--- src/rtl/fx2_out_spi_tx.sv ---
// fx2_out_spi_tx: drains 16-bit words from the FX2 OUT endpoint over the
// synchronous slave-FIFO interface into a small circular buffer, then
// serializes them MSB-first onto TX_CLK/TX_DATA/TX_LOAD/TX_STOP.
// The FD bus is shared with the slave-FIFO writer via BUS_REQ/BUS_GNT.
// Optional feature macro: SPI_TX_PARITY_EN appends an odd-parity bit after
// bit 0 of every word (18 TX_CLK periods per word instead of 17).
module fx2_out_spi_tx #(
  parameter logic [1:0] OUT_EP_ADR = 2'b00,
  parameter int         BUF_DEPTH  = 16,
  parameter int         CLK_DIV    = 4
) (
  input  logic                       CLK,
  input  logic                       RST,
  input  logic                       FLAG_EMPTY,
  input  logic [15:0]                FD_IN,
  input  logic                       BUS_GNT,
  output logic                       BUS_REQ,
  output logic                       SLOE,
  output logic                       SLRD,
  output logic [1:0]                 FIFOADR,
  output logic                       TX_CLK,
  output logic                       TX_DATA,
  output logic                       TX_LOAD,
  output logic                       TX_STOP,
  output logic [$clog2(BUF_DEPTH):0] BUF_LEVEL
);
  localparam int AW = $clog2(BUF_DEPTH);
  localparam int DW = (CLK_DIV > 1) ? $clog2(CLK_DIV) : 1;
`ifdef SPI_TX_PARITY_EN
  localparam int NB = 17;
`else
  localparam int NB = 16;
`endif
  localparam int BW = $clog2(NB);
  localparam logic [DW-1:0] DIV_LAST = DW'(CLK_DIV - 1);
  localparam logic [BW-1:0] BIT_LAST = BW'(NB - 1);
  localparam logic [AW:0]   LVL_FULL = (AW+1)'(BUF_DEPTH);

  typedef enum logic [2:0] {RD_IDLE, RD_WAIT_GNT, RD_OE, RD_READ, RD_GAP} rd_state_t;
  typedef enum logic [1:0] {SER_IDLE, SER_SHIFT, SER_LOAD} ser_state_t;

  rd_state_t     r_rd_state;
  logic          r_bus_req;
  logic          r_sloe;
  logic          r_slrd;
  logic          r_gap;

  logic [15:0]   r_mem [BUF_DEPTH];
  logic [AW-1:0] r_wptr;
  logic [AW-1:0] r_rptr;
  logic [AW:0]   r_level;

  ser_state_t    r_ser_state;
  logic [NB-1:0] r_shift;
  logic [DW-1:0] r_div;
  logic [BW-1:0] r_bit;
  logic          r_tx_clk;
  logic          r_tx_data;
  logic          r_tx_load;
  logic          r_tx_stop;

  logic          w_push;
  logic          w_pop;
  logic          w_full;
  logic          w_empty;
  logic [AW:0]   w_level_next;
  logic [15:0]   w_pop_word;
  logic [NB-1:0] w_frame;
  logic          w_half_end;
  logic          w_word_end;

  assign w_full     = (r_level == LVL_FULL);
  assign w_empty    = (r_level == '0);
  // A word is captured only in the READ cycle and only while still granted.
  assign w_push     = (r_rd_state == RD_READ) && BUS_GNT;
  assign w_half_end = (r_div == DIV_LAST);
  assign w_word_end = (r_ser_state == SER_LOAD) && r_tx_clk && w_half_end;
  // Pop from IDLE, or straight out of LOAD so consecutive words have no gap.
  assign w_pop      = !w_empty && ((r_ser_state == SER_IDLE) || w_word_end);
  assign w_pop_word = r_mem[r_rptr];
`ifdef SPI_TX_PARITY_EN
  assign w_frame    = {w_pop_word, ~^w_pop_word};
`else
  assign w_frame    = w_pop_word;
`endif

  // Strobes are forced inactive the moment the grant is lost.
  assign SLOE      = r_sloe | ~BUS_GNT;
  assign SLRD      = r_slrd | ~BUS_GNT;
  assign BUS_REQ   = r_bus_req;
  assign FIFOADR   = OUT_EP_ADR;
  assign TX_CLK    = r_tx_clk;
  assign TX_DATA   = r_tx_data;
  assign TX_LOAD   = r_tx_load;
  assign TX_STOP   = r_tx_stop;
  assign BUF_LEVEL = r_level;

  // Next buffer occupancy; simultaneous push and pop leave it unchanged.
  always_comb begin
    w_level_next = r_level;
    if (w_push && !w_pop)      w_level_next = r_level + 1'b1;
    else if (!w_push && w_pop) w_level_next = r_level - 1'b1;
  end

  // Reader FSM: bus request, OE, one-cycle read strobe, two-cycle flag settle gap.
  always_ff @(posedge CLK) begin
    if (RST) begin
      r_rd_state <= RD_IDLE;
      r_bus_req  <= 1'b0;
      r_sloe     <= 1'b1;
      r_slrd     <= 1'b1;
      r_gap      <= 1'b0;
    end else begin
      case (r_rd_state)
        RD_IDLE: begin
          if (FLAG_EMPTY && !w_full) begin
            r_bus_req  <= 1'b1;
            r_rd_state <= RD_WAIT_GNT;
          end
        end
        RD_WAIT_GNT: begin
          if (BUS_GNT) begin
            r_sloe     <= 1'b0;
            r_rd_state <= RD_OE;
          end
        end
        RD_OE: begin
          if (BUS_GNT) begin
            r_slrd     <= 1'b0;
            r_rd_state <= RD_READ;
          end else begin
            r_sloe     <= 1'b1;
            r_bus_req  <= 1'b0;
            r_rd_state <= RD_IDLE;
          end
        end
        RD_READ: begin
          r_sloe <= 1'b1;
          r_slrd <= 1'b1;
          r_gap  <= 1'b0;
          if (BUS_GNT) begin
            r_rd_state <= RD_GAP;
          end else begin
            r_bus_req  <= 1'b0;
            r_rd_state <= RD_IDLE;
          end
        end
        RD_GAP: begin
          if (!r_gap) begin
            r_gap <= 1'b1;
          end else if (FLAG_EMPTY && !w_full && BUS_GNT) begin
            r_sloe     <= 1'b0;
            r_rd_state <= RD_OE;
          end else begin
            r_bus_req  <= 1'b0;
            r_rd_state <= RD_IDLE;
          end
        end
        default: r_rd_state <= RD_IDLE;
      endcase
    end
  end

  // Buffer storage: data only, no reset needed.
  always_ff @(posedge CLK) begin
    if (w_push) r_mem[r_wptr] <= FD_IN;
  end

  // Buffer pointers and occupancy.
  always_ff @(posedge CLK) begin
    if (RST) begin
      r_wptr  <= '0;
      r_rptr  <= '0;
      r_level <= '0;
    end else begin
      if (w_push) r_wptr <= r_wptr + 1'b1;
      if (w_pop)  r_rptr <= r_rptr + 1'b1;
      r_level <= w_level_next;
    end
  end

  // Serializer FSM: CLK_DIV low then CLK_DIV high per bit, data moves on the falling edge.
  always_ff @(posedge CLK) begin
    if (RST) begin
      r_ser_state <= SER_IDLE;
      r_div       <= '0;
      r_bit       <= '0;
      r_tx_clk    <= 1'b0;
      r_tx_data   <= 1'b0;
      r_tx_load   <= 1'b0;
      r_tx_stop   <= 1'b0;
    end else if (w_pop) begin
      r_shift     <= w_frame;
      r_tx_data   <= w_frame[NB-1];
      r_tx_clk    <= 1'b0;
      r_tx_load   <= 1'b0;
      r_tx_stop   <= 1'b0;
      r_div       <= '0;
      r_bit       <= '0;
      r_ser_state <= SER_SHIFT;
    end else begin
      case (r_ser_state)
        SER_SHIFT: begin
          if (!w_half_end) begin
            r_div <= r_div + 1'b1;
          end else begin
            r_div <= '0;
            if (!r_tx_clk) begin
              r_tx_clk <= 1'b1;
            end else begin
              r_tx_clk <= 1'b0;
              if (r_bit == BIT_LAST) begin
                r_tx_data   <= 1'b0;
                r_tx_load   <= 1'b1;
                r_tx_stop   <= (w_level_next == '0);
                r_ser_state <= SER_LOAD;
              end else begin
                r_bit     <= r_bit + 1'b1;
                r_shift   <= r_shift << 1;
                r_tx_data <= r_shift[NB-2];
              end
            end
          end
        end
        SER_LOAD: begin
          if (!w_half_end) begin
            r_div <= r_div + 1'b1;
          end else begin
            r_div <= '0;
            if (!r_tx_clk) begin
              r_tx_clk <= 1'b1;
            end else begin
              r_tx_clk    <= 1'b0;
              r_tx_load   <= 1'b0;
              r_tx_stop   <= 1'b0;
              r_ser_state <= SER_IDLE;
            end
          end
        end
        SER_IDLE: ;
        default: r_ser_state <= SER_IDLE;
      endcase
    end
  end
endmodule
--- config.mk ---
export PLATFORM = ihp-sg13g2
export DESIGN_NAME = fx2_out_spi_tx
export DESIGN_NICKNAME = d
export VERILOG_FILES = /design/src/rtl/fx2_out_spi_tx.sv
export SDC_FILE = /design/constraint.sdc
export NUM_CORES = 1
export LEC_CHECK = 0
export ABC_AREA = 1
export BUFFER_PORTS_ARGS = -buffer_cell sg13g2_buf_4
export CORE_MARGIN = 20
export CORE_UTILIZATION = 30
export DETAILED_ROUTE_END_ITERATION = 8
export SYNTH_ARGS = -nofsm -noshare
export SYNTH_HDL_FRONTEND = slang
export SYNTH_SLANG_ARGS = --single-unit
export TNS_END_PERCENT = 30
--- constraint.sdc ---
create_clock -name CLK -period 3.01 [get_ports CLK]
set_clock_uncertainty 0.15 [all_clocks]
set_input_delay 0.602 -clock CLK [delete_from_list [all_inputs] [get_ports CLK]]
set_output_delay 0.602 -clock CLK [all_outputs]
set_load 0.01 [all_outputs]
==> results of run 1 <==
-- metrics by stage --
step / setup WS [ps] / power (mW)
3_3_place_gp: 544 / 7.44
3_5_place_dp: 517 / 7.47
2_1_floorplan: 1420 / 7.02
5_1_grt: 561 / 11.5
6_report: 747 / 11.1
4_1_cts: 748 / 11.1
-- area by class of cell --
| type | instances | area [um^2] |
|---|---|---|
| repair buffers | 228 | 1900 |
| tie cells | 309 | 2240 |
| flip-flops and latches | 307 | 15000 |
| multi-input cells | 1156 | 9960 |
| fillers | 5799 | 57800 |
| clock buffers | 50 | 2270 |
| inverters | 142 | 791 |
-- layer usage --
metal | wire (um) | up-vias | track usage
Metal4 | 1590 | 4 | 0.000941
Metal1 | - | 6577 | -
Metal2 | 27500 | 5855 | 0.142
Metal3 | 26200 | 284 | 0.106
Metal5 | 13 | - | 0
-- worst register-to-register path, stage delays in order, from the launching register on --
cell	delay, ps
dfrbpq_1	360
buf_1	320
buf_1	250
buf_1	270
nand2b_1	120
nand3_1	60
nand3_1	190
nand3_1	90
nand3_1	190
nand3_1	80
o21ai_1	60
-- final timing paths --
path	start	cells after the start	end
max	flop	10	r_shift[2]
min	r_mem[0][2]	2	r_mem[0][2]
max reg2reg	flop	10	r_shift[2]
min reg2reg	r_mem[0][2]	2	r_mem[0][2]
-- where the power goes --
group / internal [mW] / total (mW) / switching, mW
Clock: 2.42 / 3.66 / 1.24
Sequential: 5.85 / 5.94 / 0.0885
Combinational: 0.493 / 1.52 / 1.02
Total: 8.76 / 11.1 / 2.36
-- placed cells by master (no fill, tap or decap), types with 32 or more instances in the layout --
| cell | count |
|---|---|
| inv_1 | 136 |
| nand2b_1 | 121 |
| o21ai_1 | 350 |
| buf_16 | 50 |
| a21oi_1 | 86 |
| tiehi | 307 |
| nand3_1 | 214 |
| nor2_1 | 35 |
| buf_1 | 190 |
| buf_4 | 32 |
| dfrbpq_1 | 307 |
| nand2_1 | 302 |
-- sequential cells by signal, summed over array words and instances, names as in the netlist, 2 cells and up, named ones only --
name	count
r_rd_state	3
r_bit	4
r_ser_state	2
r_mem	256
r_wptr	4
r_rptr	4
r_shift	15
r_div	2
BUF_LEVEL	5
-- cells by family (layout without fill, tap and decap cells) --
family	Yosys count	count (layout)	synth area share
AND/OR/NAND/NOR	710	710	0.215
AO/OA/AOI/OAI	443	443	0.148
flip-flops	307	307	0.550
buffers and inverters	289	420	0.0853
XOR/XNOR	3	3	0.00159
other	2	309	0.000531
==> results.json, run 1 <==
{
  "status": "completed",
  "cts_setup_buffers": 0,
  "routedWlPerCell_um": 25.3,
  "dr.pass1.iters": 5,
  "yosysTopAreaCellShare": 0.550,
  "dpl-instance-area_mm2": 0.0299,
  "track_usage": 0.0615,
  "wl_um": 55400,
  "die_w_um": 342,
  "std_cell_rows": 79,
  "grt_antenna_before_repair": 0,
  "final_layout_size_suffix_gt1_frac": 0.0493,
  "cts_tree": "done",
  "cp_slowest_stage_delay_ps": 360,
  "final_cell_area_mm2": 0.0322,
  "htreeDepth": 3,
  "worstPathArrival_ps": 2250,
  "area_growth_pct": 17.8,
  "critical_path_class": "flop to flop",
  "cts_buffer_depth": 3,
  "synthCells": 1754,
  "nets": 2212,
  "synthTopCellsByCount": "o21ai_1 (350), dfrbpq_1 (307), nand2_1 (302)",
  "vias": 12700,
  "cts_sinks": 307,
  "maxCapViolCount": 0,
  "io_pins": 34,
  "yosysMostFrequentCell": "o21ai_1",
  "start_util": 0.304,
  "r2r_slack_ps": 750,
  "start_kind": "flop",
  "ys_warn_count": 1,
  "ys_types": 29,
  "port_buffers": 31,
  "crit_top_cell": "nand3_1",
  "maxSlewHeadroom": 0.753,
  "syn_avg_cell_area_um2": 15.6,
  "end_kind": "flop",
  "ys_ff_latch": 307,
  "rsz0062_at_grt": "false",
  "final_util": 0.358,
  "dpl.cell_count": 2142,
  "drv_fanout": 0,
  "synth_seq_area_share": 0.550,
  "drt_iter0_drc": 583,
  "dpl.hpwl_um": 41700,
  "setup_viol": 0,
  "peakVddDrop_mv": 7.52,
  "crit_required_ps": 3000,
  "grt_pass1_vias": 12700,
  "drc": 0,
  "routabilityCongestion": 0.468,
  "cts_buffers": 48,
  "hold_slack_ps": 136,
  "finalCritPeriodShare": 0.752,
  "finalNonFillerCells": 2192,
  "critPathBufInv": 3,
  "slowest_stage": "dfrbpq_1",
  "core_area_mm2": 0.0900,
  "synthFlopType": "dfrbpq_1",
  "n_tap_cell": 0,
  "die_h_um": 342,
  "netlist.top_cell.by_area": "dfrbpq_1",
  "overflow": 0,
  "grt_max_degree": 9,
  "ctsRootBufferMaster": "buf_16",
  "hold_class": "flop to flop",
  "path_cells": "buf_1 > buf_1 > buf_1 > nand2b_1 > nand3_1 > nand3_1 > nand3_1 > nand3_1 > nand3_1 > o21ai_1",
  "diodes": 0,
  "tightest_slew_ps": 618,
  "routed_via_density": 5.80,
  "fmax_mhz": 442,
  "path_max_fanout": 8,
  "worstSkewPairLatency_ps": 270,
  "leakagePower_nw": 3750,
  "synth_area_mm2": 0.0273,
  "path_delay_family": "buffers and inverters",
  "synth_area_leaders": "dfrbpq_1 (55%), o21ai_1 (12%), nand2_1 (8.0%), nand3_1 (7.1%), nand2b_1 (4.0%)",
  "ctsResizeCount": 0,
  "clk_pin_slew_worst_paths_ps": 20,
  "setup_tns_ps": 0,
  "grt_pass1_wl_um": 85800,
  "drv_slew": 0,
  "die-area_mm2": 0.117,
  "hold_viol_final": 0,
  "power_density_mw_per_mm2": 345,
  "holdBufCountCts": 0,
  "ant_nets": 0,
  "fin_crit_ps": 2260
}
No activity file was read; power rests on OpenSTA's default activity.
==> run 2: changes to the inputs <==
==> constraint.sdc (replaced) <==
create_clock -name CLK -period 2.2 [get_ports CLK]
set_clock_uncertainty 0.15 [all_clocks]
set_input_delay 0.44 -clock CLK [delete_from_list [all_inputs] [get_ports CLK]]
set_output_delay 0.44 -clock CLK [all_outputs]
set_load 0.01 [all_outputs]
==> run 2 against run 1 <==
  * Final cell count grew 1.0%
  * Power grew 37%
  * Combinational power up 39%
  * Non-clock buffer count grew 23
  * Core utilization rose by 0.23 points
  * Sequential cell count unchanged
  * Design area grew 0.65%
  * Via count decreased by 1.9%
  * Highest routed layer is now Metal4
  * Fmax up 25%
  * Worst setup slack worse by 360 ps
==> results.json, run 2 (synthesis results as in run 1) <==
{
  "status": "completed",
  "netSwitchingPower_mw": 3.18,
  "drv_slew": 0,
  "clk_pin_slew_worst_paths_ps": 20,
  "rsz0062_at_grt": "false",
  "power_mw": 15.2,
  "p_clk_frac": 0.327,
  "drc": 0,
  "grt_antenna_before_repair": 0,
  "largest_register": "r_mem",
  "cts_buffer_depth": 3,
  "die-area_mm2": 0.117,
  "critPathCapture": "r_shift[10]",
  "switching_share": 0.209,
  "cts_tree": "done",
  "routed_via_density": 5.63,
  "final_common_cell": "o21ai_1",
  "std_cell_rows": 79,
  "wl_um": 53900,
  "drv_fanout": 0,
  "maxSlewHeadroom": 0.878,
  "routedWlPerCell_um": 24.3,
  "critPathBufInv": 4,
  "maxCapViolCount": 0,
  "start_util": 0.304,
  "dpl-instance-area_mm2": 0.0301,
  "dpl.cell_count": 2165,
  "n_tap_cell": 0,
  "path_delay_family": "buffers and inverters",
  "critical_path_class": "flop to flop",
  "r2r_slack_ps": 390,
  "worstSkewPairLatency_ps": 270,
  "fillers": 5780,
  "finalNonFillerCells": 2215,
  "grt_max_degree": 9,
  "pwr-share-seq": 0.534,
  "peakVddDrop_mv": 16.3,
  "overflow": 0,
  "final_cell_area_mm2": 0.0324,
  "area_growth_pct": 18.5,
  "die_w_um": 342,
  "ctsResizeCount": 0,
  "path_cells": "buf_1 > buf_1 > buf_1 > buf_1 > nand2b_1 > nand3_1 > nand3_1 > nand3_1 > nand3_1 > nand3_1 > o21ai_1",
  "cts_sinks": 307,
  "vias": 12500,
  "power_frac_comb": 0.139,
  "cp_slowest_stage_delay_ps": 260,
  "setup_viol": 0,
  "whs_path_depth": 2,
  "crit_required_ps": 2190,
  "finalCritPeriodShare": 0.822,
  "diodes": 0,
  "largest_reg_flops": 256,
  "fmax_mhz": 553,
  "nets": 2235,
  "track_usage": 0.0599,
  "intPower_mw": 12.0,
  "cts_buffers": 48,
  "drt_iter0_drc": 549,
  "hold_class": "flop to flop",
  "cp.depth": 11,
  "fin_crit_ps": 1810,
  "routabilityCongestion": 0.467,
  "dpl.hpwl_um": 41000,
  "leakagePower_nw": 3740,
  "slowest_stage": "dfrbpq_1",
  "worstPathArrival_ps": 1800,
  "cts_setup_buffers": 0,
  "hold_viol_final": 0,
  "holdBufCountCts": 0,
  "tightest_slew_ps": 305,
  "r2r_cells": 11,
  "final_util": 0.360,
  "mostFrequentLayoutCells": "o21ai_1 (350), dfrbpq_1 (307), tiehi (307)",
  "htreeDepth": 3,
  "path_max_fanout": 7,
  "r2r-end": "r_shift[10]",
  "power_density_mw_per_mm2": 469,
  "core_area_mm2": 0.0900,
  "final_layout_size_suffix_gt1_frac": 0.0546,
  "grt_pass1_wl_um": 84300,
  "die_h_um": 342,
  "crit_top_cell": "nand3_1",
  "ctsRootBufferMaster": "buf_16",
  "setup_tns_ps": 0,
  "ant_nets": 0,
  "start_kind": "flop",
  "port_buffers": 31,
  "dr.pass1.iters": 5,
  "io_pins": 34,
  "grt_pass1_vias": 12600,
  "end_kind": "flop"
}
==> run 2: worst min-delay path by stage <==
stage	startpoint	to	slack (ps)
after floorplan	r_rptr[3]	flop	110
after global placement	r_rptr[3]	r_rptr[3]	120
after detailed placement	r_mem[6][14]	r_mem[6][14]	130
after CTS	RST	BUF_LEVEL[2]	130
after global routing	RST	BUF_LEVEL[1]	140
final	r_mem[6][14]	r_mem[6][14]	130
==> run 2: final cells by class <==
cell class	instances	area (um^2)	area share
tie cells	309	2240	0.0692
multi-input cells	1156	9960	0.307
flip-flops and latches	307	15000	0.464
inverters	142	791	0.0244
clock buffers	50	2270	0.0700
repair buffers	251	2110	0.0651
==> run 2: worst min-delay path, cell delays in order (launching register included) <==
cell	delay [ps]
dfrbpq_1	170
nand2_1	40
o21ai_1	40
==> run 2: stage by stage <==
step / hold WS, ps / worst slack (ps)
2_1_floorplan: 107 / 774
3_3_place_gp: 124 / 278
3_5_place_dp: 129 / 243
4_1_cts: 135 / 367
5_1_grt: 141 / 204
6_report: 134 / 391
==> run 2: power by group through the flow <==
| stage | sequential [mW] | clock [mW] | combinational [mW] |
|---|---|---|---|
| after floorplan | 8.13 | 0 | 1.47 |
| after global placement | 8.17 | 0 | 2.05 |
| after detailed placement | 8.17 | 0 | 2.09 |
| after CTS | 8.12 | 5.02 | 2.10 |
| after global routing | 8.13 | 5.23 | 2.38 |
| final | 8.11 | 4.98 | 2.11 |
==> run 2: layer usage <==
| metal | vias to the layer above | GRT usage | wire, um |
|---|---|---|---|
| Metal5 | - | 0 | 0 |
| Metal4 | 0 | 0 | 1210 |
| Metal3 | 221 | 0.103 | 25400 |
| Metal2 | 5626 | 0.140 | 27300 |
| Metal1 | 6633 | - | - |
==> run 3: changes to the inputs <==
==> constraint.sdc (replaced) <==
create_clock -name CLK -period 1.8 [get_ports CLK]
set_clock_uncertainty 0.15 [all_clocks]
set_input_delay 0.36 -clock CLK [delete_from_list [all_inputs] [get_ports CLK]]
set_output_delay 0.36 -clock CLK [all_outputs]
set_load 0.01 [all_outputs]
==> run 3 against run 2 <==
  * Worst hold slack worse by 25 ps
  * Sequential power is 22% higher
  * Global-route usage is 0.11 points higher
  * Via count is 2.6% higher
  * Final cell count is 1.2% higher
  * Sequential share of layout area is 0.88 points lower
  * Critical path depth is 2 lower
  * Die area stayed put
  * First-iteration DRC count is 1.1% higher
  * Worst setup slack worse by 230 ps
  * Clock power is 23% higher
  * Largest cell class unchanged
==> results.json, run 3 (synthesis results as in run 1) <==
{
  "status": "completed",
  "hold_viol_final": 0,
  "core_area_mm2": 0.0900,
  "hold_slack_ps": 110,
  "whs_path_depth": 2,
  "path_max_fanout": 8,
  "diodes": 0,
  "routedWlPerCell_um": 24.6,
  "critical_path_class": "flop to flop",
  "fmax_mhz": 609,
  "worstPathArrival_ps": 1640,
  "dr.pass1.iters": 5,
  "cts_buffer_depth": 3,
  "power_frac_comb": 0.146,
  "r2r_cells": 9,
  "io_pins": 34,
  "cts_sinks": 307,
  "p_clk_frac": 0.326,
  "fillers": 5758,
  "die_w_um": 342,
  "dp_slack_ps": 17.3,
  "final_cell_area_mm2": 0.0330,
  "drv_slew": 0,
  "setup_ws_ps": 157,
  "mostFrequentLayoutCells": "o21ai_1 (350), dfrbpq_1 (307), tiehi (307)",
  "n_tap_cell": 0,
  "grt_pass1_wl_um": 85100,
  "htreeDepth": 3,
  "dpl.hpwl_um": 42100,
  "pwr-share-seq": 0.528,
  "ctsRootBufferMaster": "buf_16",
  "maxCapViolCount": 0,
  "nets": 2262,
  "r2r_slack_ps": 160,
  "hold_path_end": "r_ser_state[0]",
  "dpl-instance-area_mm2": 0.0308,
  "start_kind": "flop",
  "port_buffers": 31,
  "cts_tree": "done",
  "die-area_mm2": 0.117,
  "overflow": 0,
  "track_usage": 0.0610,
  "start_util": 0.304,
  "finalCritPeriodShare": 0.913,
  "routed_via_density": 5.71,
  "rsz0062_at_grt": "true",
  "maxSlewHeadroom": 0.889,
  "vias": 12800,
  "worstSkewPairLatency_ps": 270,
  "holdBufCountCts": 0,
  "grt_pass1_vias": 12700,
  "drv_fanout": 0,
  "fin_crit_ps": 1640,
  "hold_class": "input port to flop",
  "setup_viol": 0,
  "grt_antenna_before_repair": 0,
  "routabilityCongestion": 0.477,
  "switching_share": 0.212,
  "peakVddDrop_mv": 13.9,
  "leakagePower_nw": 3710,
  "die_h_um": 342,
  "area_growth_pct": 20.8,
  "wl_um": 55200,
  "r2r-end": "r_shift[2]",
  "crit_required_ps": 1800,
  "grt_max_degree": 9,
  "netSwitchingPower_mw": 3.98,
  "clk_pin_slew_worst_paths_ps": 20,
  "tightest_slew_ps": 279,
  "largest_reg_flops": 256,
  "drc": 0,
  "largest_register": "r_mem",
  "std_cell_rows": 79,
  "end_kind": "flop",
  "hold_start": "RST",
  "intPower_mw": 14.8,
  "final_layout_size_suffix_gt1_frac": 0.0847,
  "final_common_cell": "o21ai_1",
  "drt_iter0_drc": 555,
  "ant_nets": 0,
  "cts_buffers": 48,
  "power_density_mw_per_mm2": 568
}
==> run 3: metrics by stage <==
stage / power [mW] / util / TNS (ps) / instances
after global placement: 12.6 / 0.342 / 0 / 2191
after floorplan: 11.7 / - / 0 / 2061
after CTS: 18.8 / 0.367 / 0 / 2241
after detailed placement: 12.7 / 0.342 / 0 / 2191
final: 18.8 / 0.367 / 0 / 2242
after global routing: 19.4 / 0.367 / -6.41 / 2242
==> run 3: worst max path at each step <==
stage                        start           to  slack [ps]  depth (start not counted)
floorplan                  BUS_GNT  r_mem[7][0]         450                          8
global placement           BUS_GNT  r_mem[0][6]          60                          7
detailed placement         BUS_GNT  r_mem[0][6]          20                          7
CTS                   BUF_LEVEL[2]  r_shift[13]          80                          9
global route        r_ser_state[0]   r_shift[1]          -3                         11
finish                        flop   r_shift[2]         160                          9
==> run 3: repair_timing <==
| action | in CTS | in global routing |
|---|---|---|
| gates resized for setup | 0 | 1 |
| setup endpoints to repair | 0 | 9 |
| setup buffers | 0 | 1 |
==> run 3: final cells by class <==
cell class | instances | area [um^2] | area share
sequential | 307 | 15000 | 0.455
multi-input combinational | 1156 | 9960 | 0.301
timing repair buffer | 278 | 2740 | 0.0829
clock buffer | 50 | 2270 | 0.0687
tie | 309 | 2240 | 0.0679
inverter | 142 | 791 | 0.0239
==> run 3: power by group through the flow <==
stage               logic, mW  clock network [mW]  registers [mW]
detailed placement       2.70                   0            9.98
floorplan                1.80                   0            9.93
global route             3.06                6.43            9.93
CTS                      2.71                6.18            9.90
finish                   2.73                6.12            9.90
global placement         2.64                   0            9.97
==> run 3: critical path, cell delays in order (launching register included) <==
cell      delay, ps
dfrbpq_1        200
buf_1           260
buf_1           260
a21oi_1          70
o21ai_1          60
nand3_1         110
nand3_1          60
nand3_1         230
nand3_1          80
o21ai_1          50
==> run 3: per-layer routing <==
layer	part of all wire	global-route usage	vias to the layer above	wire length [um]
Metal3	0.47	0.105	308	25900
Metal4	0.034	0.000977	4	1860
Metal5	0.00056	0	-	31
Metal1	-	-	6692	-
Metal2	0.50	0.141	5803	27400
